$ cat src/rtl/mips_pkg.sv
// Shared constants for the MIPS datapath: register widths and
// architectural register names.
package mips_pkg;

  localparam int DEF_DATA_W = 32;
  localparam int DEF_ADDR_W = 5;

  localparam logic [4:0] REG_ZERO = 5'd0;
  localparam logic [4:0] REG_AT   = 5'd1;
  localparam logic [4:0] REG_SP   = 5'd29;
  localparam logic [4:0] REG_RA   = 5'd31;

endpackage

$ cat src/rtl/regfile_read_port.sv
// One register-file read port: hardwired zero for register 0 and
// optional forwarding of the current-cycle write data.
module regfile_read_port
  import mips_pkg::*;
#(
  parameter int DATA_W = DEF_DATA_W,
  parameter int ADDR_W = DEF_ADDR_W
) (
  input  logic [ADDR_W-1:0] addr,
  input  logic [DATA_W-1:0] word,
  input  logic              we,
  input  logic [ADDR_W-1:0] wa,
  input  logic [DATA_W-1:0] wd,
  input  logic              bypass_en,
  output logic [DATA_W-1:0] data
);

  localparam logic [ADDR_W-1:0] ZERO = ADDR_W'(REG_ZERO);

  logic hit;

  assign hit = bypass_en && we && (wa == addr);

  always_comb begin
    data = '0;
    if (addr != ZERO) begin
      if (hit) data = wd;
      else     data = word;
    end
  end

endmodule

$ cat src/rtl/mips_regfile.sv
// 32-entry MIPS register file: two operand read ports with optional
// write bypass, one write-back port and an unbypassed debug port.
module mips_regfile
  import mips_pkg::*;
#(
  parameter int DATA_W = DEF_DATA_W,
  parameter int ADDR_W = DEF_ADDR_W,
  parameter int BYPASS = 1
) (
  input  logic              clk,
  input  logic              rst,
  input  logic [ADDR_W-1:0] rs_addr,
  output logic [DATA_W-1:0] rs_data,
  input  logic [ADDR_W-1:0] rt_addr,
  output logic [DATA_W-1:0] rt_data,
  input  logic              we,
  input  logic [ADDR_W-1:0] wa,
  input  logic [DATA_W-1:0] wd,
  input  logic [ADDR_W-1:0] dbg_addr,
  output logic [DATA_W-1:0] dbg_data
);

  localparam int DEPTH = 2 ** ADDR_W;
  localparam logic [ADDR_W-1:0] ZERO = ADDR_W'(REG_ZERO);

  // Register 0 has no storage; the read ports supply its zero.
  logic [DATA_W-1:0] regs [1:DEPTH-1];

  logic [DATA_W-1:0] rs_word;
  logic [DATA_W-1:0] rt_word;
  logic [DATA_W-1:0] dbg_word;
  logic              byp;

  always_ff @(posedge clk) begin
    if (rst) begin
      for (int i = 1; i < DEPTH; i++)
        regs[i] <= '0;
    end else if (we && wa != ZERO) begin
      regs[wa] <= wd;
    end
  end

  assign rs_word  = (rs_addr == ZERO) ? '0 : regs[rs_addr];
  assign rt_word  = (rt_addr == ZERO) ? '0 : regs[rt_addr];
  assign dbg_word = (dbg_addr == ZERO) ? '0 : regs[dbg_addr];

  // A write pending during reset is dropped, so it must not forward.
  assign byp = (BYPASS != 0) && !rst;

  regfile_read_port #(
    .DATA_W (DATA_W),
    .ADDR_W (ADDR_W)
  ) u_rs (
    .addr      (rs_addr),
    .word      (rs_word),
    .we        (we),
    .wa        (wa),
    .wd        (wd),
    .bypass_en (byp),
    .data      (rs_data)
  );

  regfile_read_port #(
    .DATA_W (DATA_W),
    .ADDR_W (ADDR_W)
  ) u_rt (
    .addr      (rt_addr),
    .word      (rt_word),
    .we        (we),
    .wa        (wa),
    .wd        (wd),
    .bypass_en (byp),
    .data      (rt_data)
  );

  regfile_read_port #(
    .DATA_W (DATA_W),
    .ADDR_W (ADDR_W)
  ) u_dbg (
    .addr      (dbg_addr),
    .word      (dbg_word),
    .we        (we),
    .wa        (wa),
    .wd        (wd),
    .bypass_en (1'b0),
    .data      (dbg_data)
  );

endmodule

$ cat config.mk
export PLATFORM = asap7
export DESIGN_NAME = mips_regfile
export DESIGN_NICKNAME = d
export VERILOG_FILES = /design/src/rtl/mips_pkg.sv /design/src/rtl/regfile_read_port.sv /design/src/rtl/mips_regfile.sv
export SDC_FILE = /design/constraint.sdc
export NUM_CORES = 2
export LEC_CHECK = 0
export BUFFER_PORTS_ARGS = -buffer_cell BUFx2_ASAP7_75t_R
export CAP_MARGIN = 20
export CORE_MARGIN = 2
export CORE_UTILIZATION = 60
export CORNER = TC
export CTS_CLUSTER_SIZE = 10
export DETAILED_ROUTE_END_ITERATION = 10
export PLACE_DENSITY = 0.79
export SETUP_SLACK_MARGIN = 10.0
export SYNTH_ARGS = -nofsm -noshare
export SYNTH_HDL_FRONTEND = slang
export SYNTH_HIERARCHICAL = 1
export SYNTH_MINIMUM_KEEP_SIZE = 0
export SYNTH_SLANG_ARGS = --single-unit
$ cat constraint.sdc
# times in ps, capacitances in fF
create_clock -name clk -period 440 [get_ports clk]
set_input_delay 88 -clock clk [delete_from_list [all_inputs] [get_ports clk]]
set_output_delay 88 -clock clk [all_outputs]
set_load 2 [all_outputs]
$ cat asap7_excerpts/config.mk
# Some lines of asap7/config.mk
# The design's config.mk overrides what is set with ?=.
export DONT_USE_CELLS          = *x1p*_ASAP7* *xp*_ASAP7*
export DONT_USE_CELLS          += SDF* ICG*
export MIN_ROUTING_LAYER       ?= M2
export MIN_CLK_ROUTING_LAYER   ?= M4
export MAX_ROUTING_LAYER       ?= M7
$ cat asap7_excerpts/tech.lef
# Some lines of asap7/lef/asap7_tech_1x_201209.lef
LAYER M2
  TYPE ROUTING ;
  DIRECTION HORIZONTAL ;
  WIDTH 0.018 ;
  PITCH 0.045 0.036 ;
END M2
LAYER M3
  TYPE ROUTING ;
  DIRECTION VERTICAL ;
  PITCH 0.036 ;
  WIDTH 0.018 ;
END M3
LAYER M4
  TYPE ROUTING ;
  DIRECTION HORIZONTAL ;
  PITCH 0.048 ;
  WIDTH 0.024 ;
END M4
LAYER M5
  TYPE ROUTING ;
  DIRECTION VERTICAL ;
  PITCH 0.048 ;
  WIDTH 0.024 ;
END M5
LAYER M6
  TYPE ROUTING ;
  DIRECTION HORIZONTAL ;
  PITCH 0.064 ;
  WIDTH 0.032 ;
END M6
LAYER M7
  TYPE ROUTING ;
  DIRECTION VERTICAL ;
  PITCH 0.064 ;
  WIDTH 0.032 ;
  TYPE ROUTING ;
  DIRECTION VERTICAL ;
END M7
# Some lines of asap7/lef/asap7sc7p5t_28_R_1x_220121a.lef
SITE asap7sc7p5t
  CLASS CORE ;
  SIZE 0.054 BY 0.270 ;
END asap7sc7p5t
$ cat asap7_excerpts/setRC.tcl
# Some lines of asap7/setRC.tcl
# kohm/um and fF/um, for estimates until the routed wires are extracted.
set_layer_rc -layer M2 -resistance 4.62311E-02 -capacitance 1.84542E-01
set_layer_rc -layer M3 -resistance 3.63251E-02 -capacitance 1.53955E-01
set_layer_rc -layer M4 -resistance 2.03083E-02 -capacitance 1.89434E-01
set_layer_rc -layer M5 -resistance 1.93005E-02 -capacitance 1.71593E-01
set_layer_rc -layer M6 -resistance 1.18619E-02 -capacitance 1.76146E-01
set_layer_rc -layer M7 -resistance 1.25311E-02 -capacitance 1.47030E-01
set_wire_rc -signal -resistance 3.23151E-02 -capacitance 1.73323E-01
set_wire_rc -clock -resistance 5.13971E-02 -capacitance 1.44549E-01
$ cat asap7_excerpts/cells.lib
/* Excerpt of the cell library that the flow read, with its values unchanged. Cells: for some kinds
   of gate, the type with the most total area after synthesis. It also covers part of the worst
   setup path after layout. Some of that path's arcs have their delay table, in full. Units and
   nominal conditions, the same in each file, are given once. Other cells, attributes and tables are
   omitted. */
/* asap7/lib/NLDM/asap7sc7p5t_INVBUF_RVT_TT_nldm_220122.lib.gz */
library (asap7sc7p5t_INVBUF_RVT_TT_nldm_211120) {
  delay_model : table_lookup;
  capacitive_load_unit (1,ff);
  leakage_power_unit : "1pW";
  time_unit : "1ps";
  voltage_unit : "1V";
  nom_temperature : 25;
  nom_voltage : 0.7;
  operating_conditions (PVT_0P7V_25C) {
    process : 1;
    temperature : 25;
    voltage : 0.7;
  }
  lu_table_template (delay_template_7x7_x1) {
    variable_1 : input_net_transition;
    variable_2 : total_output_net_capacitance;
  }
  cell (BUFx24_ASAP7_75t_R) {
    area : 0.4374;
    pin (Y) {
      direction : output;
      function : "A";
      timing () {
        related_pin : "A";
        timing_sense : positive_unate;
        timing_type : combinational;
        cell_fall (delay_template_7x7_x1) {
          index_1 ("5, 10, 20, 40, 80, 160, 320");
          index_2 ("23.04, 46.08, 92.16, 184.32, 368.64, 737.28, 1474.56");
          values ( \
            "27.6257, 32.8015, 41.7679, 58.3218, 90.4972, 154.448, 282.201", \
            "29.5122, 34.6494, 43.577, 60.1877, 92.3288, 156.365, 284.074", \
            "33.0749, 38.2496, 47.2274, 63.7772, 95.9664, 159.92, 287.655", \
            "40.3835, 45.5676, 54.557, 71.0501, 103.202, 167.134, 294.878", \
            "51.9473, 57.3235, 66.4244, 83.1014, 115.293, 179.251, 306.961", \
            "68.1914, 73.9716, 83.4696, 100.399, 132.6, 196.875, 324.333", \
            "90.1594, 96.4879, 106.558, 124.016, 156.633, 220.908, 348.099" \
          );
        }
      }
    }
    pin (A) {
      direction : input;
      capacitance : 2.35026;
    }
  }
}
/* asap7/lib/NLDM/asap7sc7p5t_OA_RVT_TT_nldm_211120.lib.gz */
library (asap7sc7p5t_OA_RVT_TT_nldm_211120) {
  lu_table_template (delay_template_7x7_x1) {
    variable_1 : input_net_transition;
    variable_2 : total_output_net_capacitance;
  }
  cell (OA211x2_ASAP7_75t_R) {
    area : 0.11664;
    leakage_power () {
      value : 158.446;
    }
    pin (Y) {
      direction : output;
      function : "(A1 * B * C) + (A2 * B * C)";
      timing () {
        related_pin : "A2";
        timing_sense : positive_unate;
        timing_type : combinational;
        cell_fall (delay_template_7x7_x1) {
          index_1 ("5, 10, 20, 40, 80, 160, 320");
          index_2 ("1.44, 2.88, 5.76, 11.52, 23.04, 46.08, 92.16");
          values ( \
            "31.5578, 35.5282, 41.8861, 52.5695, 72.0952, 109.872, 184.95", \
            "32.887, 36.8456, 43.1907, 53.945, 73.4635, 111.245, 186.321", \
            "35.7935, 39.7477, 46.1009, 56.8596, 76.3913, 114.163, 189.254", \
            "42.454, 46.3592, 52.7151, 63.1819, 82.8913, 120.75, 195.743", \
            "53.2941, 57.3994, 63.9327, 74.7721, 94.315, 132.015, 206.982", \
            "68.507, 72.948, 79.8174, 90.9587, 110.754, 148.618, 223.711", \
            "90.3945, 95.163, 102.684, 114.278, 134.36, 172.45, 247.637" \
          );
        }
      }
    }
    pin (A1) {
      direction : input;
      capacitance : 0.488092;
    }
    pin (A2) {
      direction : input;
      capacitance : 0.516908;
    }
    pin (B) {
      direction : input;
      capacitance : 0.393812;
    }
    pin (C) {
      direction : input;
      capacitance : 0.404454;
    }
  }
}
/* asap7/lib/NLDM/asap7sc7p5t_SEQ_RVT_TT_nldm_220123.lib */
library (asap7sc7p5t_SEQ_RVT_TT_nldm_220123) {
  cell (DFFHQNx1_ASAP7_75t_R) {
    area : 0.2916;
    leakage_power () {
      value : 229.737;
    }
    pin (QN) {
      direction : output;
      function : "IQN";
    }
    pin (CLK) {
      direction : input;
      capacitance : 0.474736;
    }
    pin (D) {
      direction : input;
      capacitance : 0.558822;
    }
    ff (IQN,IQNN) {
      clocked_on : "CLK";
      next_state : "!D";
    }
  }
}
/* asap7/lib/NLDM/asap7sc7p5t_SIMPLE_RVT_TT_nldm_211120.lib.gz */
library (asap7sc7p5t_SIMPLE_RVT_TT_nldm_211120) {
  cell (NAND2x1_ASAP7_75t_R) {
    area : 0.08748;
    leakage_power () {
      value : 91.2355;
    }
    pin (Y) {
      direction : output;
      function : "(!A) + (!B)";
    }
    pin (A) {
      direction : input;
      capacitance : 0.990183;
    }
    pin (B) {
      direction : input;
      capacitance : 0.990331;
    }
  }
}
; ---- Use of the excerpt's cells after synthesis
[synth_cells_by_type]
columns = lib_cell, n, area_um2
row1 = DFFHQNx1, 992, 289.267
row2 = OA211x2, 1135, 132.386
row3 = NAND2x1, 1102, 96.403
row4 = other types (42), 5887, 567.220
row5 = total, 9116, 1085.277

; ---- Cell delays on the worst setup path of the routed design
; With extracted wires. A load is pins plus wire; the timer also models wire resistance, so a delay can differ from the table's value at that load.
[layout_path_start]
kind = input port to output port
port_arrival_ps = 88.0
[layout_path_arcs]
columns = lib_cell, pins, edge_in_out, wire_delay_in_ps, in_slew_ps, fanout, load_cap_fF, cell_delay_ps
row1 = BUFx12f, A to Y, fall to fall, 0.5, 1.6, 11, 30.29, 17.9
row2 = BUFx12f, A to Y, fall to fall, 17.6, 59.3, 8, 11.90, 32.9
row3 = BUFx24, A to Y, fall to fall, 3.6, 18.6, 38, 37.31, 29.6
row4 = OA211x2, A2 to Y, fall to fall, 30.9, 99.1, 1, 0.61, 54.5
row5 = OR3x1, B to Y, fall to fall, 0.0, 13.9, 1, 0.68, 29.3
row6 = AO21x1, A1 to Y, fall to fall, 0.0, 11.7, 1, 0.84, 22.2
row7 = OA211x2, B to Y, fall to fall, 0.1, 10.6, 1, 0.70, 35.0
row8 = AND2x2, A to Y, fall to fall, 0.1, 12.9, 1, 0.75, 21.2
row9 = AO21x2, A2 to Y, fall to fall, 0.1, 8.1, 1, 5.35, 31.3
row10 = BUFx6f, A to Y, fall to fall, 3.6, 28.5, 1, 3.84, 24.2
[layout_capture]
arrival_ps = 443.7
t_required_ps = 352.0
path_slack_ps = -91.7

==> flow_metrics.py <==
metrics = {
    "outcome": {
        "outcome": "finished, violations left",
        "violations": "slew limit, setup timing",
    },
    "global_route": {
        "grt_max_degree": 128,
        "overflow": 0,
        "use_m2_pct": 40.8,
        "grt.busiest_layer": "M2",
        "grt_use_m3_pct": 39.6,
        "grt_pass1_wl_mm": 54.0,
        "grt_pass1_vias": 83200,
        "track_usage_pct": 20.6,
        "grt_use_m4_pct": 12.3,
    },
    "min_path": {
        "min_path_type": "in -> reg",
        "hold_depth": 2,
    },
    "sta": {
        "postLayoutSetupSlackWorst_ps": -91.7,
        "fmax_ghz": 1.88,
        "setup_viol": 96,
        "period_share_pct": 121,
        "tightest_slew_ps": 397,
        "fin_crit_ps": 532,
        "hold_violations": 0,
        "rsz0062_at_grt": "yes",
        "finalClockSkew_ps": 0,
        "slew-limit-headroom_pct": -24.0,
        "timing.hold.ws_ps": 22.1,
        "slew_viol_final": 107,
    },
    "worst_setup_path": {
        "start_kind": "primary input",
        "arrival_ps": 444,
        "crit_type": "in -> out",
        "worstPathMaxFanout": 38,
        "crit_required_ps": 352,
        "cp_cell_sequence": "BUFx12f, BUFx12f, BUFx24, OA211x2, OR3x1, AO21x1, OA211x2, AND2x2, AO21x2, BUFx6f",
        "cp_slowest_cell": "OA211x2",
        "r2r_setup_slack_ps": 266,
        "rr_worst_depth": 5,
        "end_kind": "output port",
        "slowest_delay_ps": 55,
    },
    "floorplan": {
        "dieArea_sq_um": 2160,
        "core_area_sq_um": 1790,
        "fp.dieH_um": 46.5,
        "rows": 156,
        "initial_utilization_pct": 60.7,
        "io_pins": 151,
        "fp.dieW_um": 46.5,
    },
    "yosys": {
        "yosys-top-cells-area": "DFFHQNx1, OA211x2, OAI21x1, OA21x2, NAND2x1",
        "synth_fp_nets": 9171,
        "synth.cell_area_sq_um": 1090,
        "synth_top_area_share_pct": 26.7,
        "synth-seq-area-share_pct": 26.7,
        "ys_top_cells_by_count": "OA211x2, NAND2x1, DFFHQNx1",
        "ys_ff_latch": 992,
        "yosysUniqueCellTypes": 45,
        "yosysMostFrequentCell": "OA211x2",
        "ys_warn_count": 36,
        "syn_avg_cell_area_sq_um": 0.119,
        "synth_top_area_cell": "DFFHQNx1",
        "synthFlopType": "DFFHQNx1",
        "syn_inst": 9116,
        "async_flop_share_pct": 0,
    },
    "detailed_routing": {
        "drcViolationCount": 0,
        "first_pass_iters": 6,
        "wl_per_cell_um": 4.02,
        "drtIter0Drc": 3341,
        "via_per_inst": 10.1,
        "wl_mm": 39.8,
        "ant_nets": 0,
        "dr_total_vias": 100000,
    },
    "final_layout": {
        "final_area_sq_um": 1200,
        "drive_above_1_share_pct": 44.7,
        "instances_no_fill": 9889,
        "multi_input_area_sq_um": 677,
        "area.sequential_sq_um": 289,
        "fillers": 8556,
        "area_growth_pct": 10.7,
        "fin_nets": 9547,
        "top_regs": "regs (992)",
        "largest_register_ff_count": 992,
        "regMostFlops": "regs",
        "antenna_cells": 0,
    },
    "power_and_ir_drop": {
        "total_power_w": 0.00730,
        "p_leak_nw": 1260,
        "cellPowerDensity_nw_per_um2": 6070,
        "vdd_drop_max_mv": 4.41,
    },
    "place": {
        "place_inst": 9384,
        "portBuffers": 150,
        "dp_hpwl_mm": 26.6,
        "place_congestion": 0.692,
        "placed_area_sq_um": 1110,
    },
    "clock_network": {
        "clock_path_buffers": 3,
        "cts_tree": "built",
        "cts_made_buffers": 109,
        "root_buffer": "BUFx8",
        "insertion_delay_ps": 126,
        "clkSinkCount": 992,
        "htree_levels": 3,
        "clk_pin_slew_worst_paths_ps": 12,
    },
    "job": {
        "cap_violations": 0,
    },
}
==> worst paths after layout <==
| path | from | end |
|---|---|---|
| min reg2reg | regs[12][9] | regs[12][9] |
| min | wd[21] | regs[15][21] |
| max | dbg_addr[0] | dbg_data[12] |
| max reg2reg | regs[21][24] | regs[21][24] |
==> power breakdown <==
group	internal (W)	switching (W)	leakage, nW
clock	0.00164	0.00116	55.5
sequential	0.00275	0.0000423	218
combinational	0.000797	0.000903	983
==> cell type report <==
type                            instances  share of cell area [%]
Multi-Input combinational cell       6363                    56.4
Tie cell                                1                 0.00364
Sequential cell                       992                    24.1
Timing Repair inverter                  1                 0.00728
Timing Repair Buffer                 1332                    13.0
Tap cell                              391                   0.949
Clock buffer                          109                    2.80
Clock inverter                          8                   0.199
Inverter                              692                    2.58
==> cells by family after synthesis <==
| family | count (synthesis) | share of synthesized area (%) |
|---|---|---|
| flip-flops | 992 | 26.7 |
| buffers and inverters | 1760 | 11.0 |
| AND/OR/NAND/NOR | 2309 | 18.9 |
| XOR/XNOR | 15 | 0.242 |
| other | 1 | 0.00403 |
| AO/OA/AOI/OAI | 4039 | 43.1 |
==> critical path, delay by kind of cell <==
family          cells  cell delay [ps]
compound gates      4              143
buf+inv             4              105
simple gates        2               51
==> layer usage <==
metal  share of wire, %  routed length [um]
M5                  7.0                2780
M4                   23                9080
M7                 0.25                  99
M3                   45               17800
M2                   24                9720
M6                 0.60                 238
==> stage by stage <==
step / setup TNS, ps / setup slack (ps) / util, %
6_report: -5782 / -91.7 / 67.2
5_1_grt: -6307 / -82.4 / 67.2
4_1_cts: -5799 / -78.4 / 66.1
3_5_place_dp: -5219 / -70.4 / 62.3
3_3_place_gp: -5165 / -68.0 / 62.3
2_1_floorplan: 0 / 17.8 / -
==> cell usage in the layout, fill, tap and decap left out, types with 18 or more instances in the layout <==
master	Yosys	routed
DFFHQNx1	992	991
AND4x1	97	97
OAI21x1	900	900
BUFx12f	9	46
OR3x1	445	445
BUFx3	176	764
BUFx10	0	23
OA222x2	22	22
AO21x1	439	434
AO221x1	157	157
OR4x1	18	18
OA21x2	983	983
OA31x2	53	53
AO21x2	90	95
AOI221x1	36	36
NAND2x2	17	19
NOR2x1	120	119
OA211x2	1135	1135
BUFx16f	0	106
BUFx6f	78	414
AOI211x1	47	47
AND2x2	267	260
OR2x2	91	91
OA33x2	30	30
AO31x2	51	51
NAND2x1	1102	1100
OAI22x1	20	20
INVx1	688	673
AND3x1	134	131
AO32x1	41	41
BUFx2	767	45
==> repair_timing <==
action | in CTS | in global routing
pin swaps | 409 | 190
setup endpoints to repair | 96 | 96
hold endpoints to repair | 2 | 0
gates resized for setup | 239 | 112
cloned | 5 | 16
setup buffers | 256 | 110
hold buffers | 1 | 0
Note: power is estimated with default switching activity, not from simulation.
